--- src/rtl/pc_branch_if.sv ---
// Handshake/bus bundle between the ALU-side control and the PC/branch stage.
// The master drives the retire and branch inputs; the slave returns PC, link and pulses.
interface pc_branch_if;
    logic        step;
    logic        halt_req;
    logic        resume;
    logic [3:0]  br_type;
    logic [31:0] br_offset;
    logic [31:0] br_reg;
    logic [4:0]  alu_flags;
    logic        flags_we;
    logic [31:0] pc;
    logic [31:0] link_addr;
    logic        link_we;
    logic        taken;
    logic        flush;
    logic [4:0]  flags_q;
    logic        halted;

    modport master (
        output step, halt_req, resume, br_type, br_offset, br_reg, alu_flags, flags_we,
        input  pc, link_addr, link_we, taken, flush, flags_q, halted
    );

    modport slave (
        input  step, halt_req, resume, br_type, br_offset, br_reg, alu_flags, flags_we,
        output pc, link_addr, link_we, taken, flush, flags_q, halted
    );
endinterface

--- src/rtl/pc_branch_unit.sv ---
// PC update and branch resolution for KGP-RISC, with a run/halt controller gating PC advance.
//   state | meaning
//   RUN   | retiring instructions advance the PC and resolve branches
//   HALT  | PC frozen, all retire inputs ignored until resume
module pc_branch_unit #(
    parameter logic [31:0] RESET_PC = 32'h0000_0000,
    parameter logic [31:0] PC_STEP  = 32'd4
) (
    input  logic          clk,
    input  logic          rst_n,
    pc_branch_if.slave    bus
);
    typedef enum logic {S_RUN = 1'b0, S_HALT = 1'b1} state_t;

    localparam logic [3:0] BR_B    = 4'd1;
    localparam logic [3:0] BR_BR   = 4'd2;
    localparam logic [3:0] BR_BLTZ = 4'd3;
    localparam logic [3:0] BR_BZ   = 4'd4;
    localparam logic [3:0] BR_BNZ  = 4'd5;
    localparam logic [3:0] BR_BL   = 4'd6;
    localparam logic [3:0] BR_BCY  = 4'd7;
    localparam logic [3:0] BR_BNCY = 4'd8;

    state_t      state_q, state_d;
    logic [31:0] pc_q, pc_d;
    logic [31:0] link_q, link_d;
    logic [4:0]  flags_q, flags_d;
    logic        link_we_d, taken_d;
    logic        link_we_q, taken_q;
    logic        cond;
    logic [31:0] target;
    logic [31:0] pc_seq;

    // Carry-class branches read the stored flags so an add in the same cycle cannot affect them.
    always_comb begin
        cond = 1'b0;
        unique case (bus.br_type)
            BR_B, BR_BR, BR_BL: cond = 1'b1;
            BR_BLTZ:            cond = bus.alu_flags[0];
            BR_BZ:              cond = bus.alu_flags[1];
            BR_BNZ:             cond = bus.alu_flags[2];
            BR_BCY:             cond = flags_q[4];
            BR_BNCY:            cond = flags_q[3];
            default:            cond = 1'b0;
        endcase
    end

    assign pc_seq = pc_q + PC_STEP;

    always_comb begin
        target = (bus.br_type == BR_BR) ? bus.br_reg : pc_q + bus.br_offset;
        target[1:0] = 2'b00;
    end

    always_comb begin
        state_d   = state_q;
        pc_d      = pc_q;
        link_d    = link_q;
        flags_d   = flags_q;
        link_we_d = 1'b0;
        taken_d   = 1'b0;
        unique case (state_q)
            S_RUN: begin
                if (bus.step) begin
                    pc_d    = cond ? target : pc_seq;
                    taken_d = cond;
                    if (bus.br_type == BR_BL) begin
                        link_d    = pc_seq;
                        link_we_d = 1'b1;
                    end
                    if (bus.flags_we) flags_d = bus.alu_flags;
                end
                if (bus.halt_req) state_d = S_HALT;
            end
            S_HALT: begin
                if (bus.resume) state_d = S_RUN;
            end
            default: state_d = S_RUN;
        endcase
    end

    always_ff @(posedge clk or negedge rst_n) begin
        if (!rst_n) begin
            state_q   <= S_RUN;
            pc_q      <= RESET_PC;
            link_q    <= 32'd0;
            flags_q   <= 5'd0;
            link_we_q <= 1'b0;
            taken_q   <= 1'b0;
        end else begin
            state_q   <= state_d;
            pc_q      <= pc_d;
            link_q    <= link_d;
            flags_q   <= flags_d;
            link_we_q <= link_we_d;
            taken_q   <= taken_d;
        end
    end

    assign bus.pc        = pc_q;
    assign bus.link_addr = link_q;
    assign bus.link_we   = link_we_q;
    assign bus.taken     = taken_q;
    assign bus.flush     = taken_q;
    assign bus.flags_q   = flags_q;
    assign bus.halted    = (state_q == S_HALT);
endmodule

--- src/flat_wrapper.sv ---
// flat-port wrapper written by rule: the top's interface ports become plain ports
module pc_branch_unit_flat 
#(
    parameter logic [31:0] RESET_PC = 32'h0000_0000,
    parameter logic [31:0] PC_STEP  = 32'd4
)
  (clk, rst_n, bus_step, bus_halt_req, bus_resume, bus_br_type, bus_br_offset, bus_br_reg, bus_alu_flags, bus_flags_we, bus_pc, bus_link_addr, bus_link_we, bus_taken, bus_flush, bus_flags_q, bus_halted);
  pc_branch_if bus_i ();
  input  logic clk;
  input  logic rst_n;
  input wire logic [$bits(bus_i.step)-1:0] bus_step;
  input wire logic [$bits(bus_i.halt_req)-1:0] bus_halt_req;
  input wire logic [$bits(bus_i.resume)-1:0] bus_resume;
  input wire logic [$bits(bus_i.br_type)-1:0] bus_br_type;
  input wire logic [$bits(bus_i.br_offset)-1:0] bus_br_offset;
  input wire logic [$bits(bus_i.br_reg)-1:0] bus_br_reg;
  input wire logic [$bits(bus_i.alu_flags)-1:0] bus_alu_flags;
  input wire logic [$bits(bus_i.flags_we)-1:0] bus_flags_we;
  output wire logic [$bits(bus_i.pc)-1:0] bus_pc;
  output wire logic [$bits(bus_i.link_addr)-1:0] bus_link_addr;
  output wire logic [$bits(bus_i.link_we)-1:0] bus_link_we;
  output wire logic [$bits(bus_i.taken)-1:0] bus_taken;
  output wire logic [$bits(bus_i.flush)-1:0] bus_flush;
  output wire logic [$bits(bus_i.flags_q)-1:0] bus_flags_q;
  output wire logic [$bits(bus_i.halted)-1:0] bus_halted;
  assign bus_i.step = bus_step;
  assign bus_i.halt_req = bus_halt_req;
  assign bus_i.resume = bus_resume;
  assign bus_i.br_type = bus_br_type;
  assign bus_i.br_offset = bus_br_offset;
  assign bus_i.br_reg = bus_br_reg;
  assign bus_i.alu_flags = bus_alu_flags;
  assign bus_i.flags_we = bus_flags_we;
  assign bus_pc = bus_i.pc;
  assign bus_link_addr = bus_i.link_addr;
  assign bus_link_we = bus_i.link_we;
  assign bus_taken = bus_i.taken;
  assign bus_flush = bus_i.flush;
  assign bus_flags_q = bus_i.flags_q;
  assign bus_halted = bus_i.halted;
  pc_branch_unit #(.RESET_PC(RESET_PC), .PC_STEP(PC_STEP)) u_core (.clk(clk), .rst_n(rst_n), .bus(bus_i));
endmodule
--- config.mk ---
export PLATFORM = asap7
export DESIGN_NAME = pc_branch_unit_flat
export DESIGN_NICKNAME = d
export VERILOG_FILES = /design/src/rtl/pc_branch_if.sv /design/src/rtl/pc_branch_unit.sv /design/src/flat_wrapper.sv
export SDC_FILE = /design/constraint.sdc
export NUM_CORES = 1
export LEC_CHECK = 0
export BUFFER_PORTS_ARGS = -buffer_cell BUFx4_ASAP7_75t_R
export CAP_MARGIN = 10
export CORE_MARGIN = 2
export CORE_UTILIZATION = 45
export CORNER = BC
export DETAILED_ROUTE_END_ITERATION = 6
export MAX_ROUTING_LAYER = M5
export PLACE_DENSITY = 0.71
export SYNTH_ARGS = -nofsm -noshare
export SYNTH_HDL_FRONTEND = slang
export SYNTH_SLANG_ARGS = --single-unit
--- constraint.sdc ---
# times in ps, capacitances in fF
create_clock -name clk -period 340 [get_ports clk]
set_clock_uncertainty 15 [all_clocks]
set_input_delay 68 -clock clk [delete_from_list [all_inputs] [get_ports clk]]
set_output_delay 68 -clock clk [all_outputs]
set_load 2 [all_outputs]
* Word-level counts from Yosys, hierarchy flattened
Cells that the tools add are included.
** Operators by class
- Reductions and logical operators :: 4
- Bitwise gates (word level) :: 1
- Add/sub/neg operators :: 2
- Equal/unequal tests :: 8
- Muxes and demuxes :: 11
** Operator list (count)
- $mux 32 :: 2
- $add 32x3->32 const B :: 1
- $add 32x32->32 :: 1
- $eq 4x3->1 const B :: 4
- $eq 4x2->1 const B :: 2
- $mux 1 :: 7
- $pmux 1 s6 :: 1
- $reduce_and 3->1 :: 2
- $eq 4x1->1 const B :: 1
- $eq 4x4->1 const B :: 1
- $reduce_or 3->1 :: 1
- $pmux 1 s2 :: 1
- $reduce_and 2->1 :: 1
- $not 1->1 :: 1
** Storage, ports and cells
- Logic and storage cells :: 32
- Bits in registers :: 72
- Output and inout port bits :: 73

* Logic depth before layout (Yosys ltp)
Gate-level depths: netlist of the first run.
- Depth after elaboration :: 5
- Depth in mapped cells :: 11
- Depth with buffers taken out :: 10

* Worst setup path after synthesis of the first run
No wires, ideal clock.
- Path kind :: reg-to-reg
- Start point :: reg u_core.pc_q[4], in the netlist u_core.bus.pc[4]
- End point :: reg u_core.pc_q[31], in the netlist u_core.bus.pc[31]
- Period minus slack after synthesis :: 328.0 ps
- Slack :: 12.0 ps
- Arrival :: 298.1 ps
- Setup time :: 14.8 ps
- Cell stages (with the launch flop) :: 11
- Buffers on the path :: 1
- Required time :: 310.2 ps
- Path through :: DFFASRHQNx1 BUFx6f OR5x1 OR5x1 OR3x2 OR4x2 OR2x6 NOR2x2 AND3x1 OA21x2 AO221x2
** On the way
- Cells in the longest elaborated chain, start to end :: 3
- Elaborated cells between the ends (all ways) :: 4
** Ends and longest elaborated chain
- from (decl) :: line pc_branch_unit.sv:25 : logic [31:0] pc_q, pc_d;
- from (signal assigned) :: line pc_branch_unit.sv:92 : pc_q <= pc_d;
- $add 32x32->32 :: line pc_branch_unit.sv:51 : target = (bus.br_type == BR_BR) ? bus.br_reg : pc_q + bus.br_offset;
- $mux 32 :: line pc_branch_unit.sv:51
- $mux 32 (*) :: line pc_branch_unit.sv:65 : pc_d = cond ? target : pc_seq;
Mark *: on every way between the ends. The rest lies on a longest branch, timed or not.
A chain may end at the register's enable or synchronous reset.

* Final worst setup path of the first run
- Start point :: reg u_core.pc_q[5], in the netlist u_core.bus.pc[5]
- End point :: reg u_core.pc_q[22], in the netlist u_core.bus.pc[22]
The elaborated chain is that of the path after synthesis.

==> reports/qor.csv, run 1 <==
stage,metric,value,unit
critical_path,"slowest stage cell, crit path",DFFASRHQNx1,
cts,Worst-Skew Late Latency,50,ps
cts,hold_buf cts,0,
die,die area,343.6,sq um
place,RePlAce Congestion,0.6364,
cts,Sink Count,68,
place,worst slack at placement,21.89,ps
run_status,status,completed,
cells_and_area,antenna diode instance count,0,
route,total vias in the final route,7954,
cts,CTS resizes,0,
critical_path,Worst Path Required,361,ps
cts,# H-tree levels,3,
critical_path,Crit path buffers/inverters,1,
power_and_ir_drop,Final Power,2.579,mW
power_and_ir_drop,P_sw,1.012,mW
synth,"FFs w/ async S/R, synth",1.000,
critical_path,CP top delay family,simple AND/OR/NAND/NOR gates,
global_route,M2 usage,0.2079,
cts,Setup Buffers After CTS,0,
cts,CTS root buf,BUFx4,
power_and_ir_drop,Logic pwr share,0.677,
die,core box area,207.1,sq um
power_and_ir_drop,clock share of power,0.095,
timing,RSZ-0062 raised after global routing,false,
cells_and_area,share of cells above drive strength 1,0.4414,
route,aggregate routed wire length,2.599,mm
cells_and_area,nets,1046,
synth,number of synthesized register bits,68,
critical_path,CP Launch Type,flop,
timing,f_max,3077,MHz
cells_and_area,multi-input logic area,62.29,sq um
synth,sequential fraction of the synthesis area,0.2710,
cells_and_area,Synth-to-Final Area Change,22.43,%
timing,final worst slack,15.00,ps
die,Cell Rows,53,
min_path,Hold WC Path Type,input port to asynchronous set/reset pin,
die,Top Ports,152,
place,PortBufs,143,
route,DR DRC count,0,
cells_and_area,fillers,1196,
timing,Final Slew Violations,0,
cells_and_area,register area,25.78,sq um
cells_and_area,Final Util,0.5622,
global_route,M3 usage,0.1714,
synth,Ys Warns,1,
power_and_ir_drop,share of power burned in registers,0.228,
synth,Post-Syn Area,95.11,sq um
global_route,pin count of the biggest net entering global routing,69,
synth,Synth cell types,44,
die,die height,18.54,microns
critical_path,"Arr. time, crit path",346,ps
die,Starting Density,0.4592,
power_and_ir_drop,Cell Int Power,1.567,mW
cts,CTS tree,done,
cts,clock buffer depth,2,
timing,final hold slack,20.47,ps
timing,endpoints failing setup,0,
global_route,Overflow after GRT,0,
global_route,first-pass GRT wire length,3.962,mm
route,via/cell ratio,7.378,
route,M2 Wirelength,985,microns
route,drt wl/cell,2.411,microns
synth,"Top FF cell, synth",DFFASRHQNx1,
route,Pre-antenna DRT Iters,4,
synth,cell count after synthesis,767,
power_and_ir_drop,PwrDens,22150,mW/mm^2
die,Die Wd,18.54,microns
critical_path,kind of end point of the critical path,flop,
route,antenna-violating nets left,0,
timing,Sum Neg Setup Slack,0,ps
critical_path,CP Cell Sequence,"OR5x1, OR5x1, OR4x1, NOR2x1, AND2x2, NAND2x1, AND3x1, INVx1, AND4x1",
timing,Period minus WS final,325.0,ps
run,max_cap viols,0,
power_and_ir_drop,sw frac,0.3925,
power_and_ir_drop,worst IR drop on VDD,0.005375,V
critical_path,Worst path most repeated cell,OR5x1,
timing,crit share post-route,0.9559,
route,M4 Routed Length,301,microns
timing,worst slew pin tran,155.9,ps
critical_path,Max stage delay on crit path,52,ps
place,HPWL after detailed placement,2.044,mm
global_route,GRT Total Usage,0.1178,
timing,Final Hold Fails,0,
cts,CTS clock-pin slew for the worst setup and hold paths,20,ps
global_route,vias in the first global route,7225,
cts,CTS Buf Count,9,
synth,synthesized area per cell,0.1240,sq um
power_and_ir_drop,Static Leak,71.29,nW
critical_path,Worst Setup Path Type,flop to flop,
critical_path,Critical Path Fanout Max,6,
route,M3 wire length,1.192,mm
route,Iter 0 DRT Violations,234,
global_route,grt peak-use layer,M2,
timing,Slew headroom,0.5130,
global_route,grt M4 use,0.03483,
[per-layer routing]
metal	share of wire	vias to the layer above
M1	-	2975
M2	0.38	4334
M3	0.46	548
M4	0.12	97
M5	0.046	0
M6	0	0
M7	0	-
[cell usage in the layout (no fill, tap or decap), types with 3 or more instances in the layout]
master	n
TIELOx1	4
AO221x1	18
TIEHIx1	68
AOI22x1	4
AO32x1	6
NAND3x1	5
BUFx4	152
AND3x1	33
OR4x1	12
OA31x2	3
OA211x2	30
XNOR2x2	64
AO222x2	4
AO21x1	91
NOR3x1	3
XOR2x2	11
AND4x1	9
MAJx2	13
OR3x1	32
AOI21x1	7
AO22x1	5
AND2x2	67
DFFASRHQNx1	68
BUFx3	18
OR2x2	20
OA21x2	27
NOR2x1	45
AO31x2	3
NAND2x1	25
INVx1	87
OAI21x1	11
[flip-flops by register name, indices dropped and copies added, names as in the netlist]
name,flops
u_core.bus.link_addr,30
u_core.bus.flags_q,5
u_core.bus.flush,1
u_core.bus.halted,1
u_core.bus.pc,30
u_core.bus.link_we,1
[stage by stage]
stage / instances / area, sq um
CTS: 1078 / 116.4
global route: 1078 / 116.4
finish: 1078 / 116.4
detailed placement: 1062 / 114.6
floorplan: 837 / 98.17
global placement: 1062 / 114.6
[worst reg2reg max path: stages, from the launching register on]
cell and delay [ps]:
DFFASRHQNx1 52, OR5x1 47, OR5x1 44, OR4x1 45
NOR2x1 28, AND2x2 27, NAND2x1 12, AND3x1 16
INVx1 5, AND4x1 21
[layout make-up]
type,count,share of cell area
Clock buffer,12,0.01290
Clock inverter,4,0.003130
Inverter,87,0.03268
Multi-Input combinational cell,566,0.5349
Sequential cell,68,0.2214
Tap cell,106,0.02655
Tie cell,72,0.02705
Timing Repair Buffer,163,0.1414
[synth_stat cells (all sizes together), types with 19 or more instances]
cell	count	area share
BUF	44	0.035
NAND2	25	0.023
AO221	19	0.029
OR2	21	0.020
AND3	33	0.030
OA21	27	0.029
XNOR2	65	0.11
OR3	33	0.031
NOR2	46	0.043
AND2	67	0.062
OA211	30	0.037
DFFASRHQN	68	0.27
INV	87	0.040
AO21	91	0.084
[cell families (layout without fill, tap and decap cells)]
group	after synthesis	after routing	synth area share
other	2	72	0.0009198
flip-flops	68	68	0.2710
AO/OA/AOI/OAI	217	217	0.2548
adder cells (fa/ha/maj)	13	13	0.01794
XOR/XNOR	76	76	0.1283
AND/OR/NAND/NOR	260	260	0.2520
buffers and inverters	131	266	0.07497
[power by group through the flow]
stage	combinational, mW	sequential (mW)	clock (mW)
after floorplan	1.41	0.548	0
after global placement	1.74	0.595	0
after detailed placement	1.75	0.595	0
after CTS	1.75	0.588	0.247
after global routing	1.82	0.597	0.259
final	1.75	0.588	0.245
[final timing paths]
path / startpoint / end / slack [ps] / depth (start not counted)
max in group asynchronous: rst_n / u_core.bus.pc[6] / 242 / 1
min reg2reg: u_core.bus.link_addr[28] / u_core.bus.link_addr[28] / 23 / 1
min in group clk: bus_resume / u_core.bus.halted / 21 / 3
max: u_core.bus.pc[5] / u_core.bus.pc[22] / 15 / 9
max reg2reg: u_core.bus.pc[5] / u_core.bus.pc[22] / 15 / 9
min: rst_n / u_core.bus.flush / 20 / 1
Note: power is estimated with default switching activity, not from simulation.
==> inputs of run 2 (changes only) <==
--- a/config.mk
+++ b/config.mk
@@ -7,12 +7,16 @@
 export LEC_CHECK = 0
 export BUFFER_PORTS_ARGS = -buffer_cell BUFx4_ASAP7_75t_R
 export CAP_MARGIN = 10
+export CELL_PAD_IN_SITES_DETAIL_PLACEMENT = 0
+export CELL_PAD_IN_SITES_GLOBAL_PLACEMENT = 2
 export CORE_MARGIN = 2
-export CORE_UTILIZATION = 45
+export CORE_UTILIZATION = 32
 export CORNER = BC
 export DETAILED_ROUTE_END_ITERATION = 6
 export MAX_ROUTING_LAYER = M5
-export PLACE_DENSITY = 0.71
+export PLACE_DENSITY_LB_ADDON = 0.1
+export SETUP_SLACK_MARGIN = 40.0
+export SKIP_LAST_GASP = 1
 export SYNTH_ARGS = -nofsm -noshare
 export SYNTH_HDL_FRONTEND = slang
 export SYNTH_SLANG_ARGS = --single-unit
==> reports/qor.csv, run 2 (same netlist as run 1, synthesis figures left out) <==
stage,metric,value,unit
run_status,status,completed,
cts,CTS tree,done,
global_route,vias in the first global route,7456,
die,Top Ports,152,
place,placed inst area,116.0,sq um
route,aggregate routed wire length,3.013,mm
run,max_cap viols,0,
die,Cell Rows,63,
global_route,first-pass GRT wire length,4.452,mm
power_and_ir_drop,Final Power,2.630,mW
critical_path,Worst Setup Path Type,flop to flop,
cells_and_area,share of cells above drive strength 1,0.4581,
critical_path,reg2reg start,u_core.bus.pc[6],
cts,# H-tree levels,3,
critical_path,CP Launch Type,flop,
global_route,Overflow after GRT,0,
cells_and_area,antenna diode instance count,0,
cts,Worst-Skew Late Latency,49,ps
place,RePlAce Congestion,0.6156,
die,die area,451.1,sq um
cts,CTS clock-pin slew for the worst setup and hold paths,19,ps
timing,RSZ-0062 raised after global routing,true,
cells_and_area,Synth-to-Final Area Change,25.22,%
route,Pre-antenna DRT Iters,5,
timing,Sum Neg Setup Slack,0,ps
timing,Final Slew Violations,0,
route,antenna-violating nets left,0,
cells_and_area,fillers,1644,
cells_and_area,nets,1066,
min_path,Hold WC Path Type,input port to asynchronous set/reset pin,
power_and_ir_drop,worst IR drop on VDD,0.003953,V
die,Die Wd,21.24,microns
critical_path,Critical Path Fanout Max,3,
cts,CTS Buf Count,9,
die,Starting Density,0.3256,
cells_and_area,"commonest non-fill, non-tap cell in the layout",BUFx4,
timing,Slew headroom,0.4145,
timing,crit share post-route,0.8754,
timing,f_max,3360,MHz
route,total vias in the final route,7914,
die,die height,21.24,microns
die,core box area,292.1,sq um
critical_path,kind of end point of the critical path,flop,
route,Iter 0 DRT Violations,162,
place,placed cell count,1089,
cts,CTS root buf,BUFx4,
global_route,GRT Total Usage,0.1032,
place,HPWL after detailed placement,2.385,mm
critical_path,worst-case reg-to-reg path depth,9,
cells_and_area,Final Non-Filler Cells,1117,
critical_path,"Arr. time, crit path",320,ps
critical_path,r2r setup slk,42,ps
cells_and_area,post-route cell area,119.1,sq um
timing,worst slew pin tran,187.4,ps
cts,Sink Count,68,
critical_path,Worst Path Required,362,ps
cells_and_area,multi-input logic area,62.43,sq um
timing,Period minus WS final,297.6,ps
cts,clock buffer depth,2,
timing,Final Hold Fails,0,
route,via/cell ratio,7.085,
place,PortBufs,143,
cells_and_area,most frequent cells in the layout,"BUFx4 (152), AO21x1 (90), INVx1 (84), DFFASRHQNx1 (68), TIEHIx1 (68)",
timing,endpoints failing setup,0,
timing,final hold slack,20.42,ps
power_and_ir_drop,PwrDens,22080,mW/mm^2
power_and_ir_drop,Static Leak,73.91,nW
route,drt wl/cell,2.697,microns
global_route,pin count of the biggest net entering global routing,69,
cells_and_area,register area,25.78,sq um
route,DR DRC count,0,
critical_path,FF-to-FF End,u_core.bus.pc[31],
==> run 2: changes by cell type in the layout (fill, tap and decap cells not counted), moves of 2 or more <==
cell,previous run,this run
BUFx2,0,2
BUFx3,18,36
BUFx6f,2,4
INVx1,87,84
INVx2,0,3
INVx5,2,0
==> run 2: worst max path at each step <==
stage               slack (ps)             start  cells after the start                end
floorplan                   17  u_core.bus.pc[4]                     10  u_core.bus.pc[31]
global placement            19    bus_br_type[2]                     10  u_core.bus.pc[28]
detailed placement          19    bus_br_type[2]                     10  u_core.bus.pc[25]
CTS                         39  u_core.bus.pc[6]                      9  u_core.bus.pc[31]
global route                36  u_core.bus.pc[6]                      9  u_core.bus.pc[31]
finish                      42  u_core.bus.pc[6]                      9  u_core.bus.pc[31]
==> run 2: metrics by stage <==
stage               worst slack, ps    util
finish                        42.35  0.4077
global route                  36.00  0.4077
CTS                           39.19  0.4060
detailed placement            19.19  0.3971
global placement              18.97  0.3971
floorplan                     16.91       -
==> run 2: repair_timing <==
action,CTS,global route
pin swaps,3,2
setup endpoints to repair,7,7
resized for setup,1,4
hold buffers,0,0
setup buffers,8,5
==> run 2: final cells by class <==
cell class,instances,share of cell area
clock buffers,15,0.01579
inverters,87,0.03232
multi-input cells,566,0.5242
flip-flops and latches,68,0.2165
well taps,126,0.03085
tie cells,72,0.02644
repair buffers,183,0.1539
==> run 2: power breakdown <==
group	switching [mW]	leakage, nW	total (mW)	internal (mW)
clock network	0.118	1.53	0.254	0.136
registers	0.126	8.02	0.577	0.452
logic	0.779	64.4	1.80	1.02
==> run 2: routing by layer <==
| metal | wire length [microns] | vias to the layer above | track usage |
|---|---|---|---|
| M7 | 0 | - | - |
| M6 | 0 | 0 | - |
| M5 | 130 | 0 | 0.02436 |
| M4 | 251 | 109 | 0.03177 |
| M3 | 1411 | 365 | 0.1560 |
| M2 | 1220 | 4425 | 0.1739 |
| M1 | - | 3015 | - |
==> run 2: worst max-delay path, cell delays in order (launching register included) <==
cell	delay [ps]
DFFASRHQNx1	45
OR5x1	39
OR5x1	37
OR3x2	28
OR4x2	35
OR2x6	23
NOR2x2	10
AND3x1	19
OA21x2	15
AO221x2	15
==> inputs of run 3 (changes only) <==
--- a/config.mk
+++ b/config.mk
@@ -14,7 +14,7 @@
 export CORNER = BC
 export DETAILED_ROUTE_END_ITERATION = 6
 export MAX_ROUTING_LAYER = M5
-export PLACE_DENSITY_LB_ADDON = 0.1
+export PLACE_DENSITY = 0.88
 export SETUP_SLACK_MARGIN = 40.0
 export SKIP_LAST_GASP = 1
 export SYNTH_ARGS = -nofsm -noshare
==> reports/qor.csv, run 3 (same netlist as run 1, synthesis figures left out) <==
stage,metric,value,unit
global_route,first-pass GRT wire length,4.253,mm
timing,Final Slew Violations,0,
cells_and_area,most frequent cells in the layout,"BUFx4 (152), AO21x1 (91), INVx1 (85), DFFASRHQNx1 (68), TIEHIx1 (68)",
die,die area,451.1,sq um
global_route,GRT Total Usage,0.09831,
critical_path,Worst Setup Path Type,flop to flop,
timing,Final Hold Fails,0,
timing,Slew headroom,0.5515,
timing,f_max,3406,MHz
cts,CTS tree,done,
die,Die Wd,21.24,microns
cts,Worst-Skew Late Latency,50,ps
global_route,pin count of the biggest net entering global routing,69,
run_status,status,completed,
run,max_cap viols,0,
cts,Sink Count,68,
timing,final hold slack,19.56,ps
route,via/cell ratio,7.242,
cells_and_area,"commonest non-fill, non-tap cell in the layout",BUFx4,
power_and_ir_drop,Cell Int Power,1.594,mW
place,worst slack at placement,24.40,ps
global_route,vias in the first global route,7406,
die,Cell Rows,63,
critical_path,Worst Path Required,361,ps
power_and_ir_drop,PwrDens,22090,mW/mm^2
critical_path,worst-case reg-to-reg path depth,10,
power_and_ir_drop,Logic pwr share,0.686,
timing,final worst slack,46.36,ps
power_and_ir_drop,clock share of power,0.092,
power_and_ir_drop,worst IR drop on VDD,0.003803,V
die,die height,21.24,microns
route,aggregate routed wire length,2.907,mm
critical_path,kind of end point of the critical path,flop,
global_route,Overflow after GRT,0,
route,total vias in the final route,8089,
critical_path,"Arr. time, crit path",315,ps
min_path,Worst Hold Launch,bus_resume,
place,PortBufs,143,
timing,Period minus WS final,293.6,ps
die,Starting Density,0.3256,
timing,endpoints failing setup,0,
cts,# H-tree levels,3,
power_and_ir_drop,Static Leak,73.27,nW
die,Top Ports,152,
timing,Sum Neg Setup Slack,0,ps
die,core box area,292.1,sq um
place,RePlAce Congestion,0.6272,
route,drt wl/cell,2.603,microns
route,Iter 0 DRT Violations,205,
timing,worst slew pin tran,143.5,ps
critical_path,CP Launch Type,flop,
route,Pre-antenna DRT Iters,5,
min_path,Hold WC Path Type,input port to flop,
cells_and_area,nets,1065,
route,antenna-violating nets left,0,
cells_and_area,share of cells above drive strength 1,0.4551,
cts,clock buffer depth,2,
min_path,hold path depth,3,
power_and_ir_drop,share of power burned in registers,0.222,
critical_path,Critical Path Fanout Max,6,
critical_path,r2r setup slk,46,ps
cts,CTS Buf Count,9,
route,DR DRC count,0,
power_and_ir_drop,Final Power,2.625,mW
cells_and_area,antenna diode instance count,0,
critical_path,reg2reg start,u_core.bus.pc[7],
timing,crit share post-route,0.8636,
cells_and_area,Synth-to-Final Area Change,24.93,%
power_and_ir_drop,sw frac,0.3929,
place,HPWL after detailed placement,2.273,mm
power_and_ir_drop,P_sw,1.031,mW
cts,CTS root buf,BUFx4,
cts,CTS clock-pin slew for the worst setup and hold paths,20,ps
timing,RSZ-0062 raised after global routing,false,
cells_and_area,Final Non-Filler Cells,1117,
critical_path,FF-to-FF End,u_core.bus.pc[20],
min_path,Hold Path End,u_core.bus.halted,
place,placed cell count,1089,
==> run 3: cell type report <==
type	instances	area (sq um)
Fill cell	1551	173.3
Multi-Input combinational cell	566	62.40
Sequential cell	68	25.78
Timing Repair Buffer	182	18.18
Inverter	87	3.835
Tap cell	126	3.674
Tie cell	72	3.149
Clock buffer	14	1.604
Clock inverter	2	0.1895
==> run 3: metal layers <==
| metal | track usage | up-vias | wire, microns |
|---|---|---|---|
| M6 | - | 0 | 0 |
| M1 | - | 3014 | - |
| M2 | 0.1710 | 4505 | 1132 |
| M4 | 0.02802 | 105 | 302 |
| M5 | 0.02657 | 0 | 150 |
| M7 | - | - | 0 |
| M3 | 0.1435 | 465 | 1322 |
==> run 3: how the worst max path moves through the flow <==
| stage | start | to | slack (ps) |
|---|---|---|---|
| global placement | bus_br_type[2] | u_core.bus.pc[8] | 25 |
| floorplan | u_core.bus.pc[4] | u_core.bus.pc[31] | 17 |
| detailed placement | bus_br_type[2] | u_core.bus.pc[14] | 24 |
| finish | u_core.bus.pc[7] | u_core.bus.pc[20] | 46 |
| global route | u_core.bus.pc[5] | u_core.bus.pc[31] | 40 |
| CTS | u_core.bus.pc[11] | u_core.bus.pc[31] | 40 |
==> run 3: timing repair <==
action                                  in CTS  in global routing
pin swaps                                    3                  3
setup buffers                                4                  8
endpoints found under the setup margin       7                  7
hold buffers                                 0                  0
gates resized for setup                      1                  2
==> run 3: power groups by stage <==
stage	clock network [mW]	logic (mW)	registers [mW]
2_1_floorplan	0	1.41	0.548
3_3_place_gp	0	1.77	0.595
3_5_place_dp	0	1.77	0.596
4_1_cts	0.244	1.79	0.585
5_1_grt	0.253	1.88	0.593
6_report	0.241	1.80	0.583
==> run 3: metrics by stage <==
step / util / instance area (sq um)
floorplan: - / 98.34
global placement: 0.3967 / 115.9
detailed placement: 0.3967 / 115.9
CTS: 0.4043 / 118.1
global route: 0.4068 / 118.8
finish: 0.4068 / 118.8
==> run 3: critical path, stage by stage (launching register included) <==
cell and delay (ps):
DFFASRHQNx1 57, INVx1 12, BUFx3 19, OA211x2 27
OR4x1 26, OA211x2 23, OR2x2 22, AO21x1 20
XOR2x2 24, AO221x1 18, OR2x2 15
